--- config.mk ---
export PLATFORM = asap7
export DESIGN_NAME = popcount_pattern_gen_flat
export DESIGN_NICKNAME = d
export VERILOG_FILES = /design/src/rtl/popcount_pattern_gen_if.sv /design/src/rtl/popcount_pattern_gen.sv /design/src/flat_wrapper.sv
export SDC_FILE = /design/constraint.sdc
export NUM_CORES = 1
export LEC_CHECK = 0
export BUFFER_PORTS_ARGS = -buffer_cell BUFx4_ASAP7_75t_R
export CAP_MARGIN = 20
export CELL_PAD_IN_SITES_DETAIL_PLACEMENT = 0
export CELL_PAD_IN_SITES_GLOBAL_PLACEMENT = 1
export CORE_MARGIN = 2
export CORE_UTILIZATION = 49
export CORNER = WC
export DETAILED_ROUTE_END_ITERATION = 10
export PLACE_DENSITY = 0.86
export SLEW_MARGIN = 10
export SYNTH_ARGS = -nofsm -noshare
export SYNTH_HDL_FRONTEND = slang
export SYNTH_SLANG_ARGS = --single-unit
--- constraint.sdc ---
# times in ps, capacitances in fF
create_clock -name clk -period 2340 [get_ports clk]
set_input_delay 468 -clock clk [delete_from_list [all_inputs] [get_ports clk]]
set_output_delay 468 -clock clk [all_outputs]
set_load 5 [all_outputs]
--- src/rtl/popcount_pattern_gen_if.sv ---
// Request/response bundle for popcount_pattern_gen: count/mode in, generated word out.
// master = requester/consumer side, slave = the pattern generator.
interface popcount_pattern_gen_if #(
    parameter int WIDTH = 64,
    parameter int CW    = 7
);
    logic             in_valid;
    logic             in_ready;
    logic [CW-1:0]    in_count;
    logic             in_mode;
    logic             out_valid;
    logic             out_ready;
    logic [WIDTH-1:0] out_word;
    logic [CW-1:0]    out_count;
    logic             out_sat;

    modport master (
        output in_valid, in_count, in_mode, out_ready,
        input  in_ready, out_valid, out_word, out_count, out_sat
    );

    modport slave (
        input  in_valid, in_count, in_mode, out_ready,
        output in_ready, out_valid, out_word, out_count, out_sat
    );
endinterface

--- src/rtl/popcount_pattern_gen.sv ---
// Builds a WIDTH-bit word with exactly min(in_count,WIDTH) ones, thermometer or Bresenham spread, LANES bits/cycle.
// out_valid rises WIDTH/LANES edges after accept; word held until out_ready, in_ready low throughout.
module popcount_pattern_gen #(
    parameter int WIDTH = 64,
    parameter int LANES = 8,
    parameter int CW    = 7
) (
    input  logic                  clk,
    input  logic                  rst_n,
    popcount_pattern_gen_if.slave bus
);
    localparam int NL = WIDTH / LANES;
    localparam int LW = (NL > 1) ? $clog2(NL) : 1;
    localparam logic [CW-1:0] WIDTH_C   = CW'(WIDTH);
    localparam logic [LW-1:0] LAST_LANE = LW'(NL - 1);

    typedef enum logic [1:0] {S_IDLE, S_BUILD, S_HOLD} state_t;

    state_t           state_q, state_d;
    logic             in_ready_q, in_ready_d;
    logic             out_valid_q, out_valid_d;
    logic [WIDTH-1:0] out_word_q, out_word_d;
    logic [CW-1:0]    out_count_q, out_count_d;
    logic             out_sat_q, out_sat_d;
    logic             mode_q, mode_d;
    logic [LW-1:0]    lane_q, lane_d;
    logic [CW-1:0]    acc_q, acc_d;

    logic [LANES-1:0] lane_bits;
    logic [CW-1:0]    acc_c;
    logic [CW-1:0]    sum_c;

    // One lane of output bits; in spread mode the accumulator steps chain through all LANES bits.
    always_comb begin
        lane_bits = '0;
        acc_c     = acc_q;
        sum_c     = '0;
        for (int j = 0; j < LANES; j++) begin
            if (mode_q) begin
                sum_c = acc_c + out_count_q;
                if (sum_c >= WIDTH_C) begin
                    lane_bits[j] = 1'b1;
                    acc_c        = sum_c - WIDTH_C;
                end else begin
                    acc_c = sum_c;
                end
            end else begin
                lane_bits[j] = (int'(lane_q) * LANES + j) < int'(out_count_q);
            end
        end
    end

    always_comb begin
        state_d     = state_q;
        out_valid_d = out_valid_q;
        out_word_d  = out_word_q;
        out_count_d = out_count_q;
        out_sat_d   = out_sat_q;
        mode_d      = mode_q;
        lane_d      = lane_q;
        acc_d       = acc_q;
        case (state_q)
            S_IDLE: begin
                if (bus.in_valid && in_ready_q) begin
                    out_sat_d   = bus.in_count > WIDTH_C;
                    out_count_d = (bus.in_count > WIDTH_C) ? WIDTH_C : bus.in_count;
                    mode_d      = bus.in_mode;
                    out_word_d  = '0;
                    lane_d      = '0;
                    acc_d       = '0;
                    state_d     = S_BUILD;
                end
            end
            S_BUILD: begin
                out_word_d = out_word_q | (WIDTH'(lane_bits) << (int'(lane_q) * LANES));
                acc_d      = acc_c;
                lane_d     = lane_q + LW'(1);
                if (lane_q == LAST_LANE) begin
                    out_valid_d = 1'b1;
                    state_d     = S_HOLD;
                end
            end
            S_HOLD: begin
                if (out_valid_q && bus.out_ready) begin
                    out_valid_d = 1'b0;
                    state_d     = S_IDLE;
                end
            end
            default: state_d = S_IDLE;
        endcase
        // Registered ready: low on the reset edge, and low for the edge that leaves HOLD.
        in_ready_d = (state_d == S_IDLE);
    end

    always_ff @(posedge clk) begin
        if (!rst_n) begin
            state_q     <= S_IDLE;
            in_ready_q  <= 1'b0;
            out_valid_q <= 1'b0;
            out_word_q  <= '0;
            out_count_q <= '0;
            out_sat_q   <= 1'b0;
            mode_q      <= 1'b0;
            lane_q      <= '0;
            acc_q       <= '0;
        end else begin
            state_q     <= state_d;
            in_ready_q  <= in_ready_d;
            out_valid_q <= out_valid_d;
            out_word_q  <= out_word_d;
            out_count_q <= out_count_d;
            out_sat_q   <= out_sat_d;
            mode_q      <= mode_d;
            lane_q      <= lane_d;
            acc_q       <= acc_d;
        end
    end

    assign bus.in_ready  = in_ready_q;
    assign bus.out_valid = out_valid_q;
    assign bus.out_word  = out_word_q;
    assign bus.out_count = out_count_q;
    assign bus.out_sat   = out_sat_q;
endmodule
--- src/flat_wrapper.sv ---
// flat-port wrapper written by rule: the top's interface ports become plain ports
module popcount_pattern_gen_flat 
#(
    parameter int WIDTH = 64,
    parameter int LANES = 8,
    parameter int CW    = 7
)
  (clk, rst_n, bus_in_valid, bus_in_count, bus_in_mode, bus_out_ready, bus_in_ready, bus_out_valid, bus_out_word, bus_out_count, bus_out_sat);
  popcount_pattern_gen_if #(.WIDTH(WIDTH), .CW(CW)) bus_i ();
  input  logic clk;
  input  logic rst_n;
  input wire logic [$bits(bus_i.in_valid)-1:0] bus_in_valid;
  input wire logic [$bits(bus_i.in_count)-1:0] bus_in_count;
  input wire logic [$bits(bus_i.in_mode)-1:0] bus_in_mode;
  input wire logic [$bits(bus_i.out_ready)-1:0] bus_out_ready;
  output wire logic [$bits(bus_i.in_ready)-1:0] bus_in_ready;
  output wire logic [$bits(bus_i.out_valid)-1:0] bus_out_valid;
  output wire logic [$bits(bus_i.out_word)-1:0] bus_out_word;
  output wire logic [$bits(bus_i.out_count)-1:0] bus_out_count;
  output wire logic [$bits(bus_i.out_sat)-1:0] bus_out_sat;
  assign bus_i.in_valid = bus_in_valid;
  assign bus_i.in_count = bus_in_count;
  assign bus_i.in_mode = bus_in_mode;
  assign bus_i.out_ready = bus_out_ready;
  assign bus_in_ready = bus_i.in_ready;
  assign bus_out_valid = bus_i.out_valid;
  assign bus_out_word = bus_i.out_word;
  assign bus_out_count = bus_i.out_count;
  assign bus_out_sat = bus_i.out_sat;
  popcount_pattern_gen #(.WIDTH(WIDTH), .LANES(LANES), .CW(CW)) u_core (.clk(clk), .rst_n(rst_n), .bus(bus_i));
endmodule
## After elaboration in Yosys (flattened, before gate mapping)

Cells that the tools add are included.

| storage, ports and cells | value |
|---|---|
| bits in registers | 87 |
| output and inout port bits | 74 |

| cells by class | value |
|---|---|
| add/sub/neg operators | 24 |
| $lt $le $gt $ge | 17 |
| equal/unequal tests | 6 |
| shift operators | 1 |
| mux-type cells | 46 |
| bitwise gates (word level) | 1 |
| reductions and logical operators | 9 |

Operators with widths:

| operator | number |
|---|---|
| $lt 32x8->1 | 7 |
| $pmux 64 s2 | 1 |
| $mux 7 | 18 |
| $mux 64 | 1 |
| $or 64x64->64 | 1 |
| $shl 8x6->64 | 1 |
| $add 7x7->7 | 8 |
| $ge 7x7->1 const B | 8 |
| $sub 7x7->7 const B | 8 |
| $add 6x3->7 const B | 4 |
| $mux 1 | 18 |
| $add 6x2->7 const B | 2 |
| $pmux 7 s2 | 1 |
| $add 6x1->7 const B | 1 |
| $gt 7x7->1 const B | 1 |
| $lt 6x7->1 | 1 |
| $mux 2 | 3 |
| $ne 2x1->1 const B | 3 |
| $pmux 2 s3 | 1 |
| $pmux 3 s2 | 1 |
| $logic_not 2->1 | 2 |
| $reduce_and 2->1 | 2 |
| $reduce_bool 2->1 | 2 |
| $add 3x1->3 const B | 1 |
| 7 further kinds | 8 |

## Depth between registers and ports, before layout

Gate-level depths: netlist (run 1).

| depth | value |
|---|---|
| word-level depth | 35 |
| gate-level depth with buffers | 34 |
| mapped depth without buffers | 33 |

## Worst setup path after synthesis (run 1)

No wires, ideal clock.

| path | value |
|---|---|
| kind | flip-flop to flip-flop |
| start | register u_core.out_count_q[1], in the netlist u_core.bus.out_count[1] |
| end | register u_core.out_word_q[31], in the netlist u_core.bus.out_word[31] |
| setup time | 8.5 ps |
| arrival time | 1,615.0 ps |
| slack | 716.5 ps |
| stages on the path, launching flop included | 35 |
| period minus slack after synthesis | 1,623.5 ps |
| cell sequence | DFFHQNx1 > INVx1 > FAx1 > INVx1 > OA21x2 > FAx1 > INVx1 > FAx1 > INVx1 > FAx1 > INVx1 > FAx1 > INVx1 > OA21x2 > FAx1 > INVx1 > OA21x2 > FAx1 > INVx1 > OA21x2 > FAx1 > INVx1 > OA21x2 > FAx1 > INVx1 > OA21x2 > FAx1 > INVx1 > FAx1 > AO21x1 > FAx1 > XNOR2x2 > AO22x1 > AO32x1 > BUFx2 |

| on the way | value |
|---|---|
| longest elaborated chain between the ends | 35 |
| elaborated cells on any way between the ends | 43 |

Ends and longest elaborated chain:

| what | line | source |
|---|---|---|
| start, declared | popcount_pattern_gen.sv:23 | `logic [CW-1:0] out_count_q, out_count_d;` |
| start signal, assigned | popcount_pattern_gen.sv:111 | `out_count_q <= out_count_d;` |
| $add 7x7->7 | popcount_pattern_gen.sv:40 | `sum_c = acc_c + out_count_q;` |
| $sub 7x7->7 or $ge 7x7->1 (tied branches) | popcount_pattern_gen.sv:43, popcount_pattern_gen.sv:41 |  |
| $mux 7 | popcount_pattern_gen.sv:41 | `if (sum_c >= WIDTH_C) begin` |
| $mux 7 | popcount_pattern_gen.sv:39 | `if (mode_q) begin` |
| $add 7x7->7 | popcount_pattern_gen.sv:40 |  |
| $sub 7x7->7 or $ge 7x7->1 (tied branches) | popcount_pattern_gen.sv:43, popcount_pattern_gen.sv:41 |  |
| $mux 7 | popcount_pattern_gen.sv:41 |  |
| $mux 7 | popcount_pattern_gen.sv:39 |  |
| [... 19 more ...] | -- |  |
| $mux 7 | popcount_pattern_gen.sv:39 |  |
| $add 7x7->7 | popcount_pattern_gen.sv:40 |  |
| $ge 7x7->1 | popcount_pattern_gen.sv:41 |  |
| $mux 1 | popcount_pattern_gen.sv:41 |  |
| $mux 1 (*) | popcount_pattern_gen.sv:39 |  |
| $shl 8x6->64 (*) | popcount_pattern_gen.sv:75 | `out_word_d = out_word_q \| (WIDTH'(lane_bits) << (int'(lane_q) * LANES));` |
| $or 64x64->64 (*) | popcount_pattern_gen.sv:75 |  |
| $pmux 64 s2 (*) | popcount_pattern_gen.sv:62 | `case (state_q)` |
| end signal, assigned | popcount_pattern_gen.sv:110 | `out_word_q <= out_word_d;` |
| end, declared | popcount_pattern_gen.sv:22 | `logic [WIDTH-1:0] out_word_q, out_word_d;` |

Mark *: on every way between the ends. The rest lies on a longest branch, timed or not.
A chain may end at the register's enable or synchronous reset.

## Worst setup path in the final report (run 1)

| path | value |
|---|---|
| start | register u_core.out_count_q[1], in the netlist u_core.bus.out_count[1] |
| end | register u_core.out_word_q[63], in the netlist u_core.bus.out_word[63] |

Same word-level chain as after synthesis.

==> results of run 1 <==
==> sequential cells by signal, summed over array words and instances, names as in the netlist <==
name and flops:
u_core.acc_q 7, u_core.bus.in_ready 1, u_core.bus.out_count 7, u_core.bus.out_sat 1, u_core.bus.out_valid 1, u_core.bus.out_word 64, u_core.lane_q 3, u_core.mode_q 1
u_core.state_q 2
==> routing by layer <==
| layer | up-vias | routed length [microns] |
|---|---|---|
| M1 | 1912 | - |
| M2 | 2787 | 604 |
| M3 | 300 | 669 |
| M4 | 32 | 183 |
| M5 | 0 | 34 |
| M6 | 0 | 0 |
| M7 | - | 0 |
==> synthesized netlist by cell type <==
| library cell | number | share of area |
|---|---|---|
| OAI21x1 | 5 | 0.0080 |
| AO221x1 | 1 | 0.0020 |
| AO22x1 | 3 | 0.0054 |
| NAND3x1 | 1 | 0.0022 |
| NOR2x1 | 7 | 0.0084 |
| AND4x2 | 3 | 0.0048 |
| XNOR2x2 | 8 | 0.018 |
| INVx1 | 135 | 0.081 |
| DFFHQNx1 | 87 | 0.35 |
| INVx2 | 2 | 0.0016 |
| BUFx3 | 10 | 0.012 |
| NAND2x1 | 21 | 0.025 |
| AND2x2 | 29 | 0.035 |
| AOI22x1 | 2 | 0.0040 |
| BUFx2 | 36 | 0.036 |
| OA31x2 | 1 | 0.0030 |
| INVx4 | 1 | 0.0012 |
| AND3x1 | 27 | 0.032 |
| OAI22x1 | 39 | 0.078 |
| OA211x2 | 14 | 0.022 |
| BUFx6f | 6 | 0.012 |
| FAx1 | 34 | 0.095 |
| MAJx2 | 2 | 0.0036 |
| AOI21x1 | 1 | 0.0016 |
| AO21x1 | 18 | 0.022 |
| OA21x2 | 45 | 0.063 |
| XOR2x2 | 4 | 0.0088 |
| OR4x1 | 2 | 0.0028 |
| AO32x1 | 23 | 0.037 |
| INVx3 | 1 | 0.0010 |
| OA22x2 | 3 | 0.0060 |
| OR3x1 | 8 | 0.0096 |
| BUFx4f | 2 | 0.0032 |
| XNOR2x1 | 1 | 0.0024 |
| OR2x2 | 3 | 0.0036 |
| AND4x1 | 1 | 0.0014 |
==> cells in the final DEF (no fill, tap or decap), types with 18 or more instances in the layout <==
cell      Yosys  final
DFFHQNx1     87     86
BUFx4         0     94
AND2x2       29     29
AO32x1       23     23
AND3x1       27     27
AO21x1       18     18
NAND2x1      21     21
FAx1         34     34
OA21x2       45     45
OAI22x1      39     39
INVx1       135    135
==> how the worst max path moves through the flow <==
stage / startpoint / to / cells past startpoint
finish: u_core.bus.out_count[1] / u_core.bus.out_word[63] / 33
global placement: u_core.bus.out_count[1] / u_core.bus.out_word[31] / 33
CTS: u_core.bus.out_count[1] / u_core.bus.out_word[63] / 33
detailed placement: u_core.bus.out_count[1] / u_core.bus.out_word[63] / 33
floorplan: u_core.bus.out_count[1] / u_core.bus.out_word[31] / 34
global route: u_core.bus.out_count[1] / u_core.bus.out_word[63] / 33
==> metrics by stage <==
step | hold slack, ps | area [sq um] | std cells
after global placement | 77.64 | 79.90 | 709
after CTS | 77.45 | 82.22 | 725
after floorplan | 74.64 | 72.94 | 586
after global routing | 79.36 | 82.51 | 727
after detailed placement | 77.70 | 79.90 | 709
final | 76.60 | 82.51 | 727
==> cell type report <==
| type | count | area (sq um) | share of cell area |
|---|---|---|---|
| Multi-Input combinational cell | 306 | 36.79 | 0.4458 |
| Inverter | 139 | 6.182 | 0.07492 |
| Timing Repair Buffer | 91 | 9.273 | 0.1124 |
| Sequential cell | 87 | 25.38 | 0.3077 |
| Tap cell | 88 | 2.566 | 0.03110 |
| Clock inverter | 5 | 0.7582 | 0.009189 |
| Clock buffer | 11 | 1.560 | 0.01891 |
==> power groups by stage <==
stage | clock network [mW] | logic [mW] | registers [mW]
after CTS | 0.0247 | 0.0159 | 0.0361
after global placement | 0 | 0.0157 | 0.0376
after detailed placement | 0 | 0.0158 | 0.0376
final | 0.0246 | 0.0160 | 0.0360
after global routing | 0.0260 | 0.0168 | 0.0361
after floorplan | 0 | 0.0147 | 0.0372
==> cell families (layout without fill, tap and decap cells) <==
family,Yosys count,count (layout)
buffers and inverters,193,246
AOI/OAI and AO/OA,155,155
and+or+nand+nor,102,102
DFF,87,87
adders and majority gates,36,36
xor gates and xnor gates,13,13
==> out/results.tsv, run 1 <==
metric	value	unit
outcome	finished clean	
maximum operating frequency	606.9	MHz
max-cap violation count	0	
worst supply voltage drop on vdd	0.0003440	V
final critical-path share of the clock period	0.7041	
deepest level of the CTS H-tree	3	
die height	16.20	microns
post-DR wirelength/cell	2.051	microns
M4 GRT Util	0.03428	
number of buffers inserted by post-CTS setup repair	0	
slowest cell on the critical path	DFFHQNx1	
area of the core	143.7	sq um
critical path's top delay family	adder cells	
xor-xnor portion of the synthesized cell area	0.02878	
Worst Path Arrival	1741	ps
Required @ worst endpoint	2433	ps
sink of the worst hold path	u_core.bus.out_word[49]	
Reg clk slew, reported paths	44	ps
Final TNS setup	0	ps
layout cell share with drive strength beyond 1	0.3505	
total count of max-transition violations in the final report	0	
post-synthesis simple-gate area fraction	0.1251	
mean number of vias per cell	6.920	
Final ANT Viol Nets	0	
clock buffers created by TritonCTS	9	
largest net degree at the start of global routing	50	
WP buf/inv	11	
clock tree from TritonCTS	done	
Port Buffer Count	85	
Critical Path Most Common Cell	FAx1	
DRC marker count from the first detailed-route iteration	197	
Setup CP Type	flip-flop to flip-flop	
Period minus WS final	1648	ps
RR Startpoint	u_core.bus.out_count[1]	
nets@finish	680	
cell internal pwr	0.05234	mW
Diodes inserted	0	
global-route wire length before repair	2417	microns
Final GP Congestion	0.5607	
global route hottest layer	M2	
fraction of M3 tracks used by global routing	0.1276	
horizontal die dimension	16.20	microns
switching share of power	0.3004	
Max-Slew Margin vs Limit	0.3005	
Mapped Cells	586	
Detailed Place HPWL	1184	microns
iteration count of the initial detailed-routing pass	4	
Std-Cell Rows	44	
syn nets	632	
adder-cell share of the synthesized area	0.09874	
fillcell total	798	
Setup Viol. Count Final	0	
Max Buffers Root-to-Sink	2	
minimum setup slack among reg-to-reg paths	692	ps
net switching power figure	0.02301	mW
CP Max Fanout	8	
hold-critical path depth	1	
area of the die	262.5	sq um
Least-Margin Pin Slew	223.8	ps
residual overflow from global routing	0	
RSZ-0062 raised after global routing	false	
synthesis-stage register bit count	87	
clock power share	0.321	
final core utilization	0.5742	
number of cells on the worst reg-to-reg path	33	
reported leakage power	1249	nW
number of buffers inserted by hold repair at cts	0	
CP max stage delay	109	ps
worst min path class	flip-flop to flip-flop	
Ys Warns	1	
sequential cell area fraction in the yosys report	0.3478	
Flop pwr share	0.471	
largest family of logic cells by synthesized area	compound AO/OA/AOI/OAI gates	
M2 capacity usage during global routing	0.1660	
clock root buffer	BUFx4	
hold path startpoint	u_core.bus.out_word[49]	
fraction of the mapped netlist area in compound gates	0.2516	
final setup slack of the worst path	692.4	ps
startpoint types	flip-flop	
power density of the placed cells	928.4	mW/mm^2
count of endpoints failing hold in the final timing report	0	
number of vias after detailed routing	5031	
via count of the first global-routing pass	4699	
Syn Area/Cell	0.1245	sq um
number of resized instances in the post-cts repair step	0	
Area Overhead vs Synth	13.11	%
Top-Level Pins	86	
count of cell types in the netlist	36	
area of the mapped netlist	72.94	sq um
overall global routing resource usage	0.06979	
post-layout total power	0.07660	mW
DR DRC count	0	
fraction of power consumed by combinational cells	0.209	
type of element capturing the critical path	flip-flop	
setup clock skew after layout	7.117	ps
number of sinks on the clock net	87	
clock latency on the worst-skew pair	97	ps
drt total wl	1491	microns
Initial Utilization	0.5076	
worst setup slack after placement	694.8	ps
Critical R2R Capture	u_core.bus.out_word[63]	
No activity file was read; power rests on OpenSTA's default activity.
==> inputs of run 2 (changes only) <==
--- a/config.mk
+++ b/config.mk
@@ -5,15 +5,16 @@
 export SDC_FILE = /design/constraint.sdc
 export NUM_CORES = 1
 export LEC_CHECK = 0
+export ABC_AREA = 1
 export BUFFER_PORTS_ARGS = -buffer_cell BUFx4_ASAP7_75t_R
 export CAP_MARGIN = 20
 export CELL_PAD_IN_SITES_DETAIL_PLACEMENT = 0
 export CELL_PAD_IN_SITES_GLOBAL_PLACEMENT = 1
 export CORE_MARGIN = 2
-export CORE_UTILIZATION = 49
+export CORE_UTILIZATION = 46
 export CORNER = WC
 export DETAILED_ROUTE_END_ITERATION = 10
-export PLACE_DENSITY = 0.86
+export PLACE_DENSITY = 0.8
 export SLEW_MARGIN = 10
 export SYNTH_ARGS = -nofsm -noshare
 export SYNTH_HDL_FRONTEND = slang
==> constraint.sdc (replaced) <==
# times in ps, capacitances in fF
create_clock -name clk -period 1673 [get_ports clk]
set_input_delay 334.6 -clock clk [delete_from_list [all_inputs] [get_ports clk]]
set_output_delay 334.6 -clock clk [all_outputs]
set_load 5 [all_outputs]
==> out/results.tsv, run 2 <==
metric	value	unit
RSZ-0062 raised after global routing	true	
cell types with the largest area share after synthesis	DFFHQNx1 (32%), FAx1 (8.6%), OAI21x1 (8.3%), INVx1 (7.0%), NAND2x1 (6.7%)	
Setup Viol. Count Final	0	
nets@finish	757	
max-cap violation count	0	
reported leakage power	1306	nW
clock latency on the worst-skew pair	97	ps
adder-cell share of the synthesized area	0.08954	
post-DR wirelength/cell	1.968	microns
area of the mapped netlist	80.44	sq um
Final ANT Viol Nets	0	
final setup slack of the worst path	78.07	ps
worst min path class	flip-flop to flip-flop	
Critical Path Most Common Cell	FAx1	
most used flip-flop cell after synthesis	DFFHQNx1	
number of vias after detailed routing	5287	
Least-Margin Pin Slew	266.3	ps
clock buffers created by TritonCTS	9	
Max Buffers Root-to-Sink	2	
largest family of logic cells by synthesized area	compound AO/OA/AOI/OAI gates	
sequential cell area fraction in the yosys report	0.3154	
post-synthesis simple-gate area fraction	0.1898	
deepest level of the CTS H-tree	3	
Diodes inserted	0	
CP max stage delay	127	ps
iteration count of the initial detailed-routing pass	4	
Setup CP Type	flip-flop to flip-flop	
worst supply voltage drop on vdd	0.0003924	V
number of flip-flops in the largest register	64	
Syn Area/Cell	0.1259	sq um
most used standard cell by instance count after synthesis	INVx1	
worst setup slack after placement	20.05	ps
type of element capturing the critical path	flip-flop	
most numerous cell types in the synthesized netlist	INVx1 (128), DFFHQNx1 (87), NAND2x1 (62)	
commonest cells after routing, fill and taps aside	INVx1 (127), BUFx4 (94), DFFHQNx1 (85)	
post-route cell area	91.33	sq um
Area Overhead vs Synth	13.54	%
commonest non-fill, non-tap cell in the layout	INVx1	
via count of the first global-routing pass	5237	
overall global routing resource usage	0.06730	
residual overflow from global routing	0	
Cell Area, Placed	88.33	sq um
CP Max Fanout	8	
Detailed Place HPWL	1255	microns
post-synth top area cell	DFFHQNx1	
Yosys top cell area share	0.3154	
global-route wire length before repair	2627	microns
Port Buffer Count	85	
maximum operating frequency	627.0	MHz
Std-Cell Rows	48	
final critical-path share of the clock period	0.9533	
Ys Warns	1	
slowest cell on the critical path	DFFHQNx2	
Mapped Cells	639	
xor-xnor portion of the synthesized cell area	0.006344	
Initial Utilization	0.4730	
number of buffers inserted by hold repair at cts	0	
area of the core	170.1	sq um
setup clock skew after layout	7.936	ps
largest net degree at the start of global routing	44	
Worst Hold Slack	76.47	ps
DRC marker count from the first detailed-route iteration	149	
clock root buffer	BUFx4	
startpoint types	flip-flop	
number of sinks on the clock net	87	
Reg clk slew, reported paths	44	ps
Required @ worst endpoint	1745	ps
Period minus WS final	1595	ps
async set-or-reset flop fraction in the synthesized netlist	0	
area of the die	296.6	sq um
drt total wl	1598	microns
power density of the placed cells	1256	mW/mm^2
count of endpoints failing hold in the final timing report	0	
synthesis-stage register bit count	87	
DR DRC count	0	
Worst Path Arrival	1667	ps
final core utilization	0.5370	
fraction of the mapped netlist area in compound gates	0.2601	
clock tree from TritonCTS	done	
layout cell share with drive strength beyond 1	0.2444	
Top-Level Pins	86	
total count of max-transition violations in the final report	0	
die height	17.22	microns
syn nets	685	
outcome	finished clean	
horizontal die dimension	17.22	microns
Max-Slew Margin vs Limit	0.1679	
mean number of vias per cell	6.511	
Final GP Congestion	0.5617	
count of cell types in the netlist	38	
-- run 2: final timing paths --
check | from | end | slack, ps | cells after the start
max reg2reg | u_core.mode_q | u_core.bus.out_word[31] | 78 | 34
min reg2reg | u_core.bus.out_word[51] | u_core.bus.out_word[51] | 76 | 1
min | u_core.bus.out_word[51] | u_core.bus.out_word[51] | 76 | 1
max | u_core.mode_q | u_core.bus.out_word[31] | 78 | 34
-- run 2: critical path, delay by kind of cell, from the launching register on --
family / cells / cell delay, ps
buffers and inverters: 11 / 330
DFF: 1 / 127
adders and majority gates: 11 / 677
AOI/OAI and AO/OA: 12 / 435
-- run 2: cells by family (layout without fill, tap and decap cells) --
family                   Yosys count  in the layout
adder cells (fa/ha/maj)           36             36
buffers and inverters            183            260
flip-flops                        87             87
XOR/XNOR                           3              3
AND/OR/NAND/NOR                  142            142
AO/OA/AOI/OAI                    188            188
-- run 2: layout make-up --
class                           count  area, sq um
Clock inverter                      4       0.8456
Multi-Input combinational cell    369        43.90
Clock buffer                       12        1.764
Inverter                          145        6.926
Timing Repair Buffer               99        9.696
Tap cell                           96        2.799
Fill cell                         914        78.73
Sequential cell                    87        25.40
-- run 2: per-layer routing --
metal  global-route usage  up-vias  routed length, microns
M7                      0        -                       0
M6                      0        0                       0
M5                0.01599        0                      38
M4                0.02230       56                     121
M3                 0.1391      223                     806
M2                 0.1479     2932                     632
M1                      -     2076                       -
-- run 2: metrics by stage --
step           std cells  total power [mW]  TNS, ps
6_report             812            0.1147        0
5_1_grt              812            0.1181   -114.7
4_1_cts              807            0.1153        0
3_5_place_dp         791           0.08090        0
3_3_place_gp         791           0.08059        0
2_1_floorplan        639           0.07810        0
-- run 2: power breakdown --
| part | switching [mW] | internal, mW | total (mW) |
|---|---|---|---|
| sequential | 0.000974 | 0.0495 | 0.0507 |
| combinational | 0.0185 | 0.00842 | 0.0279 |
| clock | 0.0184 | 0.0177 | 0.0361 |
-- run 2: timing repair --
| action | CTS | global route |
|---|---|---|
| gates resized for setup | 0 | 2 |
| endpoints found under the setup margin | 0 | 9 |
| setup buffers | 0 | 5 |
